--- config.mk ---
export PLATFORM = asap7
export DESIGN_NAME = pwm_step_sequencer
export DESIGN_NICKNAME = d
export VERILOG_FILES = /design/src/rtl/pwm_step_sequencer.sv
export SDC_FILE = /design/constraint.sdc
export NUM_CORES = 1
export LEC_CHECK = 0
export BUFFER_PORTS_ARGS = -buffer_cell BUFx4_ASAP7_75t_R
export CAP_MARGIN = 20
export CORE_UTILIZATION = 55
export CORNER = TC
export DETAILED_ROUTE_END_ITERATION = 10
export MAX_ROUTING_LAYER = M5
export PLACE_DENSITY = 0.91
export SLEW_MARGIN = 20
export SYNTH_ARGS = -nofsm -noshare
export SYNTH_HDL_FRONTEND = slang
export SYNTH_SLANG_ARGS = --single-unit
--- constraint.sdc ---
# times in ps, capacitances in fF
create_clock -name clk -period 437 [get_ports clk]
set_clock_uncertainty 20 [all_clocks]
set_input_delay 43.7 -clock clk [delete_from_list [all_inputs] [get_ports clk]]
set_output_delay 43.7 -clock clk [all_outputs]
set_load 0.5 [all_outputs]
--- src/rtl/pwm_step_sequencer.sv ---
// -----------------------------------------------------------------------------
// pwm_step_sequencer
//
// Steps a pwm_blk instance through a table of (duty_cycle, clk_div, repeat)
// entries. Each entry is applied for reps+1 PWM periods. Changes are applied
// only on the generator's period boundary, when its counter wraps back to 0.
// At that point the PWM output is high for any duty, so updates are glitch-free.
//
// Ports
//   clk, rst           system clock, asynchronous active-high reset
//   cfg_wr_*           table write port, one entry per cycle, any state
//   num_steps          number of active entries, latched at start (clamped to DEPTH)
//   loop_en            wrap to entry 0 after the last entry (sampled live)
//   start / stop       single-cycle control requests
//   pwm_clk_counter    period counter fed back from pwm_blk
//   duty_cycle/clk_div configuration driven into pwm_blk
//   pwm_rst            holds pwm_blk in reset while idle
//   busy               high while running or draining a stop
//   step_idx           index of the entry currently applied
//   done               one-cycle pulse when a sequence ends or a stop completes
// -----------------------------------------------------------------------------
module pwm_step_sequencer #(
   parameter int DEPTH  = 8,
   parameter int ADDR_W = 3,
   parameter int REP_W  = 8
) (
   input  logic              clk,
   input  logic              rst,
   input  logic              cfg_wr_en,
   input  logic [ADDR_W-1:0] cfg_wr_addr,
   input  logic [31:0]       cfg_wr_duty,
   input  logic [4:0]        cfg_wr_div,
   input  logic [REP_W-1:0]  cfg_wr_reps,
   input  logic [ADDR_W:0]   num_steps,
   input  logic              loop_en,
   input  logic              start,
   input  logic              stop,
   input  logic [31:0]       pwm_clk_counter,
   output logic [31:0]       duty_cycle,
   output logic [31:0]       clk_div,
   output logic              pwm_rst,
   output logic              busy,
   output logic [ADDR_W-1:0] step_idx,
   output logic              done
);

   localparam logic [ADDR_W:0] DEPTH_L = DEPTH[ADDR_W:0];

   typedef enum logic [1:0] {
      S_IDLE     = 2'd0,
      S_RUN      = 2'd1,
      S_STOPPING = 2'd2
   } state_t;

   // Step table: small, read combinationally so a new entry can be applied
   // on the very edge that closes a period.
   logic [31:0]      duty_mem [DEPTH];
   logic [4:0]       div_mem  [DEPTH];
   logic [REP_W-1:0] reps_mem [DEPTH];

   state_t            state_q, state_d;
   logic [31:0]       duty_q, duty_d;
   logic [4:0]        div_q, div_d;
   logic [ADDR_W-1:0] step_idx_q, step_idx_d;
   logic [REP_W-1:0]  rep_cnt_q, rep_cnt_d;
   logic [ADDR_W:0]   eff_n_q, eff_n_d;
   logic              prev_nz_q, prev_nz_d;
   logic              done_q, done_d;

   logic              wrap;
   logic              last_step;
   logic [ADDR_W:0]   step_plus1;
   logic              load_en;
   logic [ADDR_W-1:0] load_idx;

   // Table write port; addresses beyond the table are dropped.
   always_ff @(posedge clk) begin
      if (cfg_wr_en && ({1'b0, cfg_wr_addr} < DEPTH_L)) begin
         duty_mem[cfg_wr_addr] <= cfg_wr_duty;
         div_mem[cfg_wr_addr]  <= cfg_wr_div;
         reps_mem[cfg_wr_addr] <= cfg_wr_reps;
      end
   end

   // A wrap is the first cycle the counter reads 0 after a non-zero value.
   // On entry to RUN the counter was held at 0, so prev_nz is 0 and the
   // first cycle of a sequence can never look like a wrap.
   assign wrap       = (pwm_clk_counter == 32'd0) && prev_nz_q;
   assign prev_nz_d  = (pwm_clk_counter != 32'd0);
   assign step_plus1 = {1'b0, step_idx_q} + {{ADDR_W{1'b0}}, 1'b1};
   assign last_step  = (step_plus1 >= eff_n_q);

   // State register
   always_ff @(posedge clk or posedge rst) begin
      if (rst) begin
         state_q    <= S_IDLE;
         duty_q     <= '0;
         div_q      <= '0;
         step_idx_q <= '0;
         rep_cnt_q  <= '0;
         eff_n_q    <= '0;
         prev_nz_q  <= 1'b0;
         done_q     <= 1'b0;
      end else begin
         state_q    <= state_d;
         duty_q     <= duty_d;
         div_q      <= div_d;
         step_idx_q <= step_idx_d;
         rep_cnt_q  <= rep_cnt_d;
         eff_n_q    <= eff_n_d;
         prev_nz_q  <= prev_nz_d;
         done_q     <= done_d;
      end
   end

   // Next-state and step datapath
   always_comb begin
      state_d    = state_q;
      duty_d     = duty_q;
      div_d      = div_q;
      step_idx_d = step_idx_q;
      rep_cnt_d  = rep_cnt_q;
      eff_n_d    = eff_n_q;
      done_d     = 1'b0;
      load_en    = 1'b0;
      load_idx   = '0;

      case (state_q)
         S_IDLE: begin
            // stop beats start; an empty sequence is not started at all
            if (start && !stop && (num_steps != '0)) begin
               state_d  = S_RUN;
               eff_n_d  = (num_steps > DEPTH_L) ? DEPTH_L : num_steps;
               load_en  = 1'b1;
               load_idx = '0;
            end
         end
         S_RUN: begin
            if (wrap) begin
               if (stop) begin
                  state_d = S_IDLE;
                  done_d  = 1'b1;
               end else if (rep_cnt_q < reps_mem[step_idx_q]) begin
                  rep_cnt_d = rep_cnt_q + 1'b1;
               end else if (!last_step) begin
                  load_en  = 1'b1;
                  load_idx = step_plus1[ADDR_W-1:0];
               end else if (loop_en) begin
                  load_en  = 1'b1;
                  load_idx = '0;
               end else begin
                  // outputs keep their last values; pwm_blk goes back to reset
                  state_d = S_IDLE;
                  done_d  = 1'b1;
               end
            end else if (stop) begin
               state_d = S_STOPPING;
            end
         end
         S_STOPPING: begin
            // let the current period finish before releasing the generator
            if (wrap) begin
               state_d = S_IDLE;
               done_d  = 1'b1;
            end
         end
         default: state_d = S_IDLE;
      endcase

      if (load_en) begin
         duty_d     = duty_mem[load_idx];
         div_d      = div_mem[load_idx];
         step_idx_d = load_idx;
         rep_cnt_d  = '0;
      end
   end

   // Outputs
   always_comb begin
      pwm_rst = (state_q == S_IDLE);
      busy    = (state_q != S_IDLE);
   end

   assign duty_cycle = duty_q;
   assign clk_div    = {27'd0, div_q};
   assign step_idx   = step_idx_q;
   assign done       = done_q;

endmodule

==> metrics.cfg, run 1 <==
[status]
status=finished with violations
violations=negative setup slack

[sta]
relSlewSlack_pct=2.41
rsz0062_at_grt=yes
fmax_mhz=1930
drv_slew=0
finalHoldViolations=0
finalSetupViolCount=50
tightest_slew_ps=312
fin_crit_sh_pct=119
setup-tns-final_ps=-3484
setup_ws_ps=-81.9
period_minus_slack_ps=519

[worst_setup_path]
cp-start-kind=register
r2r_slack_ps=-82
arrival_ps=569
critPathKind=reg2reg
end_kind=register
crit_required_ps=487
crit_fanout=11

[logic_synthesis]
synth_comb_area_leader=compound AO/OA/AOI/OAI gates
netlist_instances=2199
synth.distinct_cells=42
yosysSeqAreaShare_pct=44.0
yosys.area.top_type=DFFHQNx1
synthDominantCellAreaShare_pct=36.6
synth-xor-area-share_pct=0.513
syn_area_sq_um=287
netlist_top_cells_area=DFFHQNx1 (37%), AO21x1 (13%), NOR2x1 (11%), DFFASRHQNx1 (7.4%), BUFx2 (4.3%)
synthSimpleGateAreaFrac_pct=20.5
synthAdderAreaFrac_pct=0.183
synth_warnings=1
syn_area_per_cell_sq_um=0.130
ys_seq_elements=416
synth_compound_area_share_pct=27.1

[final_layout]
fin_util_pct=64.3
syn_to_final_growth_pct=15.9
final_cells=2718
final_nets=2624
num_antenna_cells=0
drive_gt1_share_pct=27.8

[floorplanning]
initial_utilization_pct=55.5
dieArea_sq_um=617
die_x_um=24.8
num_rows=84
io_pins=160
die_y_um=24.8
core_area_sq_um=517

[power_and_ir_drop]
vdd_drop_max_mv=3.97
leakagePower_uw=0.293
power_density_mw_per_mm2=10500
power_uw=3500

[placement]
gp_congestion=0.676
dp_cells=2520
io_buffer_count=132
hpwl_um=4220
dpl_worst_slack_ps=-75.4

[clock_network]
cts_root_buf=BUFx8
clock-sinks=416
cts.reportedPaths.clkPinSlew_ps=19
cts.htree.levels=1
cts_buffers=23
clk_path_buf_depth=3
clock_latency_ps=95
cts_tree=built

[detailed_routing]
viasPerCell=7.88
drt_pass1_iterations=6
drt_first_iter_violations=748
final_antenna_net_count=0
wl_per_cell_um=2.51
num_vias=21400
routed_wl_um=6830
drcViolationCount=0

[flow_run]
cap_viol_max_count=0

[global_route]
track_usage_pct=17.1
grt_max_degree=91
grt_pass1_wl_um=10600
grt_pass1_vias=20000
grt_overflow=0

[hold_path]
min_path_type=in2reg

[flip-flops by register name, indices dropped and copies added, names as in the netlist, 2 cells and up]
signal	flops
state_q	2
duty_mem	256
rep_cnt_q	8
duty_cycle	32
reps_mem	64
div_mem	40
eff_n_q	4
div_q	5
step_idx	3
[synth_stat cells, drive strengths merged]
cell,instances
NOR2,367
OAI21,73
AO32,3
AOI21,40
AOI211,4
TIEHI,1
XNOR2,8
AOI221,2
TIELO,1
OA211,17
NAND2,45
OR5,4
OR2,73
AOI22,4
DFFHQN,360
INV,162
MAJ,4
OA21,58
OR3,17
OAI22,8
AO33,3
AO21,428
AND3,82
BUF,194
OR4,13
AND4,7
AND2,55
AO221,77
DFFASRHQN,56
XOR2,1
AO22,32
[cell type report]
cell class	count	area, sq um
repair inverters	1	0.0875
inverters	162	7.26
multi-input cells	1426	139
tie cells	83	3.63
fillers	2199	184
clock inverters	6	0.831
flip-flops and latches	416	126
clock buffers	35	8.68
repair buffers	421	41.7
well taps	168	4.90
[what timing repair did]
| action | 4_1_cts | 5_1_grt |
|---|---|---|
| gates resized for setup | 67 | 14 |
| setup buffers | 18 | 5 |
| endpoints found under the hold margin | 400 | 11 |
| hold buffers | 111 | 7 |
| pin swaps | 19 | 2 |
| cloned | 16 | 1 |
| setup endpoints to repair | 50 | 50 |
[cell usage in the layout, fill, tap and decap left out, types with 17 or more instances in the layout]
cell type	count
AND2x2	52
AND3x1	78
AO21x1	425
AO221x1	76
AO22x1	26
AOI21x1	40
BUFx16f	20
BUFx2	125
BUFx3	101
BUFx4	132
BUFx6f	55
DFFASRHQNx1	56
DFFHQNx1	360
INVx1	157
NAND2x1	42
NOR2x1	365
OA211x2	17
OA21x2	58
OAI21x1	73
OR2x2	73
OR3x1	17
TIEHIx1	56
TIELOx1	27
[report_power, final]
part	switching (uW)	internal, uW
Sequential	194	1520
Clock	400	420
Combinational	387	583
[through the flow]
stage	cell area, sq um	hold WS, ps
floorplan	291	31.9
global placement	308	44.6
detailed placement	308	44.2
CTS	331	0.279
global route	332	0.622
finish	332	2.28
[final timing paths]
kind                                        to      startpoint  depth (start not counted)
min in group asynchronous             div_q[1]             rst                          4
worst min register to register  duty_mem[0][5]  duty_mem[0][5]                          2
max in group asynchronous          step_idx[1]             rst                          5
worst max register to register   duty_cycle[6]     step_idx[0]                         14
worst max-delay path             duty_cycle[6]     step_idx[0]                         14
worst min-delay path            duty_mem[5][1]  cfg_wr_duty[1]                          4
[worst max-delay path, stage by stage (launching register included)]
cell	delay [ps]
DFFASRHQNx1	63
BUFx3	24
BUFx6f	20
BUFx4f	25
NAND2x1	11
AO33x2	46
OR3x1	33
AOI211x1	36
AND3x1	41
AO32x2	41
BUFx6f	29
BUFx12f	21
AND3x1	29
AO21x1	18
AO221x1	26
[cells by family after synthesis]
logic type	Yosys count
AOI/OAI and AO/OA	749
and+or+nand+nor	663
DFF	416
buffers and inverters	356
xor gates and xnor gates	9
adders and majority gates	4
other	2
[metal layers]
layer  vias up  wire length (um)  track usage, %  share of wire [%]
M3        1886              3520            29.0                 52
M1        7983                 -               -                  -
M2       11300              2150            29.6                 31
M6           0                 0               -                  0
M5           0               146            2.02                2.1
M7           -                 0               -                  0
M4         194              1010            2.72                 15
No activity file was read; power rests on OpenSTA's default activity.
==> run 2, diff against run 1 <==
--- a/config.mk
+++ b/config.mk
@@ -5,13 +5,14 @@
 export SDC_FILE = /design/constraint.sdc
 export NUM_CORES = 1
 export LEC_CHECK = 0
+export ABC_AREA = 1
 export BUFFER_PORTS_ARGS = -buffer_cell BUFx4_ASAP7_75t_R
 export CAP_MARGIN = 20
 export CORE_UTILIZATION = 55
 export CORNER = TC
 export DETAILED_ROUTE_END_ITERATION = 10
 export MAX_ROUTING_LAYER = M5
-export PLACE_DENSITY = 0.91
+export PLACE_DENSITY = 0.9
 export SLEW_MARGIN = 20
 export SYNTH_ARGS = -nofsm -noshare
 export SYNTH_HDL_FRONTEND = slang
==> run 2 against run 1 <==
Net effect: the run still ends with negative setup slack unresolved; synthesized cell count grew 17%; worst hold slack gained 1.8 ps; critical path depth grew 5; via count grew 9.1%; sequential power shrank 11%; critical endpoint is now duty_cycle[22]; highest routed layer unchanged.
==> metrics.cfg, run 2 <==
[power_and_ir_drop]
pwr-share-clk_pct=27.4
p_comb_share_pct=27.4
seq_power_share_pct=45.3
p_switching_uw=989
power_density_mw_per_mm2=9060
swShare_pct=29.2
intPower_uw=2390
vdd_drop_max_mv=3.75
leakagePower_uw=0.348

[final_layout]
largest_reg_flops=256
final_nets=3114
mostFrequentLayoutCells=NOR2x1 (508), AO21x1 (421), DFFHQNx1 (360), INVx1 (345), BUFx2 (198)
final_cells=3217
largest_registers=duty_mem (256), reps_mem (64), div_mem (40)
num_antenna_cells=0
syn_to_final_growth_pct=18.6
final_common_cell=NOR2x1
largest_register=duty_mem
drive_gt1_share_pct=22.4

[sta]
timing.hold.ws_ps=4.08
tightest_slew_ps=213
fmax_mhz=1950
setup_ws_ps=-75.5
relSlewSlack_pct=33.6
drv_slew=0
fin_crit_sh_pct=117
rsz0062_at_grt=yes
period_minus_slack_ps=513
setup-tns-final_ps=-3213
finalSetupViolCount=51
finalHoldViolations=0

[logic_synthesis]
syn_area_sq_um=315
syn_area_per_cell_sq_um=0.122
synth.distinct_cells=33
synthDominantCellAreaShare_pct=33.4
yosys.area.top_type=DFFHQNx1
netlist_instances=2581
ys_seq_elements=416
synthTopCellsByCount=NOR2x1 (515), AO21x1 (421), DFFHQNx1 (360), INVx1 (347), OAI21x1 (185)
yosysSeqAreaShare_pct=40.1
synth_flop_cell=DFFHQNx1
synthArstFlopShare_pct=13.5
netlist_top_cells_area=DFFHQNx1 (33%), NOR2x1 (14%), AO21x1 (12%), OAI21x1 (6.9%), DFFASRHQNx1 (6.7%)
synth_warnings=1
yosysMostFrequentCell=NOR2x1

[floorplanning]
dieArea_sq_um=672
num_rows=88
io_pins=160
core_area_sq_um=567
initial_utilization_pct=55.5
die_y_um=25.9
die_x_um=25.9

[worst_setup_path]
cp-start-kind=register
crit_chain=BUFx6f -> INVx8 -> BUFx12f -> NOR2x1 -> OAI21x1 -> AOI21x1 -> NOR2x1 -> XOR2x2 -> INVx2 -> NOR2x1 -> NAND2x1 -> OAI21x1 -> BUFx6f -> AND4x2 -> BUFx6f -> BUFx6f -> BUFx16f -> OAI21x1 -> NAND3x1
arrival_ps=566
r2r_slack_ps=-76
crit_fanout=7
cpMostUsedCell=BUFx6f
crit_required_ps=491
slowest_delay_ps=68
cp_slowest_cell=DFFASRHQNx1
critPathKind=reg2reg
end_kind=register

[clock_network]
cts_buffers=23
cts.reportedPaths.clkPinSlew_ps=20
cts_tree=built
cts.htree.levels=1
cts_root_buf=BUFx8
clk_path_buf_depth=3
clock-sinks=416
clock_latency_ps=99

[global_route]
m3_usage_pct=27.7
grt_pass1_wl_um=11000
use_m2_pct=28.2
grt_max_degree=91
busiest_layer=M2
grt_overflow=0
track_usage_pct=16.1
grtUsagem4_pct=1.77
grt_pass1_vias=21900

[hold_path]
min_path_type=in2reg

[detailed_routing]
routed_wl_um=7240
viasPerCell=7.26
drt_first_iter_violations=527
drcViolationCount=0
drt_pass1_iterations=6
final_antenna_net_count=0
num_vias=23400
wl_per_cell_um=2.25

[placement]
io_buffer_count=132
gp_congestion=0.633
hpwl_um=4620
dp_cells=2940

[status]
violations=negative setup slack
status=finished with violations

[flow_run]
cap_viol_max_count=0

[run 2: changes by cell type after synthesis, moves of 67 or more]
cell	before	now
AOI21x1	40	135
INVx1	158	347
AND3x1	81	14
NAND2x1	44	182
AO221x1	77	0
OR2x2	73	0
OAI21x1	73	185
NOR2x1	367	515
[run 2: worst max-delay path: cells and delay by family (launching register included)]
kind	cells	cell delay (ps)
AOI/OAI and AO/OA	4	66
xor gates and xnor gates	1	38
buffers and inverters	8	169
DFF	1	68
and+or+nand+nor	6	114
[run 2: power by group through the flow]
| stage | Sequential (uW) | Clock, uW | Combinational [uW] |
|---|---|---|---|
| 2_1_floorplan | 1550 | 0 | 668 |
| 3_3_place_gp | 1560 | 0 | 802 |
| 3_5_place_dp | 1560 | 0 | 818 |
| 4_1_cts | 1530 | 923 | 903 |
| 5_1_grt | 1540 | 953 | 964 |
| 6_report | 1530 | 926 | 926 |
[run 2: kinds of logic (layout without fill, tap and decap cells)]
| family | count (synthesis) | after routing | share of synthesized area, % |
|---|---|---|---|
| XOR/XNOR | 6 | 6 | 0.306 |
| other | 2 | 83 | 0.0278 |
| AND/OR/NAND/NOR | 842 | 844 | 24.9 |
| AO/OA/AOI/OAI | 773 | 773 | 24.8 |
| flip-flops | 416 | 416 | 40.1 |
| buffers and inverters | 542 | 919 | 9.85 |
[run 2: routing by layer]
layer	wire length, um	up-vias
M2	2350	12700
M1	-	8901
M4	907	170
M5	158	0
M6	0	0
M3	3830	1630
M7	0	-
[run 2: repair_timing]
item	4_1_cts	5_1_grt
setup buffers	17	14
hold buffers	196	0
hold endpoints to repair	420	0
pin swaps	9	42
resized for setup	29	37
setup endpoints to repair	51	51
gates cloned	3	7
[run 2: stage by stage]
step / power (uW) / instance area (sq um) / utilization [%] / worst slack (ps)
final: 3380 / 373 / 65.8 / -75.5
after global placement: 2360 / 340 / 59.9 / -61.5
after detailed placement: 2380 / 340 / 59.9 / -70.8
after CTS: 3360 / 368 / 65.0 / -67.7
after global routing: 3460 / 373 / 65.8 / -91.7
after floorplan: 2220 / 320 / - / -39.3
[run 2: final timing paths]
check | from | to | depth (start not counted)
worst max-delay path | step_idx[0] | duty_cycle[22] | 19
worst min-delay path | num_steps[0] | eff_n_q[0] | 5
worst max register to register | step_idx[0] | duty_cycle[22] | 19
worst min register to register | eff_n_q[3] | eff_n_q[3] | 1
max in group asynchronous | rst | eff_n_q[2] | 6
min in group asynchronous | rst | duty_cycle[5] | 6
[run 2: cell type report]
class / instances / area, sq um
fill: 2332 / 194
multi-input combinational: 1623 / 159
sequential: 416 / 126
timing repair buffer: 524 / 52.7
inverter: 353 / 15.7
clock buffer: 37 / 10.4
tap: 176 / 5.13
tie: 83 / 3.63
clock inverter: 5 / 0.846
==> run 3, diff against run 2 <==
--- a/config.mk
+++ b/config.mk
@@ -8,6 +8,7 @@
 export ABC_AREA = 1
 export BUFFER_PORTS_ARGS = -buffer_cell BUFx4_ASAP7_75t_R
 export CAP_MARGIN = 20
+export CORE_MARGIN = 1.5
 export CORE_UTILIZATION = 55
 export CORNER = TC
 export DETAILED_ROUTE_END_ITERATION = 10
==> run 3 against run 2 <==
Net effect: the flow still finishes with violations (negative setup slack); critical path type unchanged; register-to-register slack better by 3 ps; combinational power is 1% lower; clock power shrank 5.6%; largest power group unchanged; sequential share of layout area hardly changed.
==> metrics.cfg, run 3 (synthesis results as in run 2) <==
[status]
status=finished with violations
violations=negative setup slack

[final_layout]
num_antenna_cells=0
largest_reg_flops=256
syn_to_final_growth_pct=18.7
final_nets=3106
largest_register=duty_mem
drive_gt1_share_pct=22.1
largest_registers=duty_mem (256), reps_mem (64), div_mem (40)
final_common_cell=NOR2x1
final_cells=3209
mostFrequentLayoutCells=NOR2x1 (508), AO21x1 (421), DFFHQNx1 (360), INVx1 (344), BUFx2 (198)

[worst_setup_path]
path_buf_inv=5
cp-start-kind=register
crit_fanout=15
cpMostUsedCell=OAI21x1
crit_required_ps=504
crit_family=simple AND/OR/NAND/NOR gates
critPathKind=reg2reg
slowest_delay_ps=62
cp_slowest_cell=DFFASRHQNx1
crit_chain=BUFx6f -> INVx8 -> NOR2x1 -> BUFx3 -> AOI22x1 -> AND3x1 -> NOR2x1 -> OAI21x1 -> AOI21x1 -> OAI21x1 -> BUFx6f -> AND4x2 -> NOR2x2 -> BUFx10 -> OAI21x1 -> NAND3x1
arrival_ps=576
end_kind=register

[detailed_routing]
num_vias=23300
drt_first_iter_violations=404
final_antenna_net_count=0
drcViolationCount=0
routed_wl_um=7460
drt_pass1_iterations=5
wl_per_cell_um=2.33
viasPerCell=7.28

[clock_network]
cts.htree.levels=1
clock_latency_ps=101
clk_path_buf_depth=3
cts_buffers=23
clock-sinks=416
cts_root_buf=BUFx8
cts.reportedPaths.clkPinSlew_ps=19
cts_tree=built

[floorplanning]
die_x_um=26.9
dieArea_sq_um=725
io_pins=160
num_rows=88
core_area_sq_um=567
die_y_um=26.9
initial_utilization_pct=55.5

[power_and_ir_drop]
swShare_pct=29.9
vdd_drop_max_mv=3.80
pwr-share-clk_pct=26.3
intPower_uw=2330
p_switching_uw=993
leakagePower_uw=0.352
power_density_mw_per_mm2=8900
seq_power_share_pct=46.1
p_comb_share_pct=27.6

[global_route]
track_usage_pct=15.6
grt_pass1_wl_um=11500
grt_pass1_vias=22200
grt_overflow=0
grt_max_degree=91

[placement]
hpwl_um=4600
gp_congestion=0.639
dpl_worst_slack_ps=-69.4
io_buffer_count=132
dp_cells=2936

[sta]
setup_ws_ps=-72.8
setup-tns-final_ps=-3039
finalHoldViolations=0
fin_crit_sh_pct=117
tightest_slew_ps=271
finalSetupViolCount=50
period_minus_slack_ps=510
fmax_mhz=1960
rsz0062_at_grt=yes
timing.hold.ws_ps=2.43
relSlewSlack_pct=15.4
drv_slew=0

[flow_run]
cap_viol_max_count=0

[hold_path]
min_path_type=in2async

run 3: changes by cell type in the layout (fill, tap and decap cells not counted), moves of 6 or more:
| cell | delta |
|---|---|
| BUFx3 | -7 |
| BUFx6f | -7 |
| NAND2x1 | +6 |
| NAND2x2 | -6 |
run 3: power groups by stage:
stage	Clock, uW	Combinational, uW	Sequential [uW]
global placement	0	798	1560
CTS	870	895	1530
detailed placement	0	814	1560
global route	901	954	1540
floorplan	0	668	1550
finish	874	917	1530
run 3: path summary, 6_finish.rpt:
kind,startpoint,end,slack [ps],cells after the start
hold / removal,rst,duty_cycle[1],2,4
setup reg to reg,step_idx[0],duty_cycle[24],-73,16
min in group clk,num_steps[0],eff_n_q[0],3,5
hold reg to reg,eff_n_q[3],eff_n_q[3],42,1
max in group asynchronous,rst,state_q[1],333,4
setup / recovery,step_idx[0],duty_cycle[24],-73,16
run 3: through the flow:
step	area [sq um]	utilization, %	power [uW]
after floorplan	320	-	2220
after global placement	340	59.9	2360
after detailed placement	340	59.9	2380
after CTS	370	65.3	3300
after global routing	374	65.9	3400
final	374	65.9	3320
run 3: final cells by class:
class	count	area (sq um)
fillers	2303	194
repair buffers	516	53.7
clock buffers	35	9.26
multi-input cells	1623	159
tie cells	83	3.63
well taps	176	5.13
inverters	353	15.8
clock inverters	7	1.27
flip-flops and latches	416	126
run 3: metal layers:
layer | up-vias | track usage [%] | wire [um]
M1 | 8884 | - | -
M2 | 12500 | 26.6 | 2410
M3 | 1719 | 26.9 | 3890
M4 | 201 | 2.14 | 930
M5 | 0 | 2.18 | 235
M6 | 0 | - | 0
M7 | - | - | 0
run 3: repair_timing:
item	4_1_cts	5_1_grt
setup buffers	12	13
endpoints found under the hold margin	384	4
gates cloned	12	1
pin swaps	30	27
setup endpoints to repair	48	51
hold buffers	190	3
resized for setup	55	21
run 3: tightest hold or removal path, delay by kind of cell:
family | cells | cell delay [ps]
buffers and inverters | 4 | 115
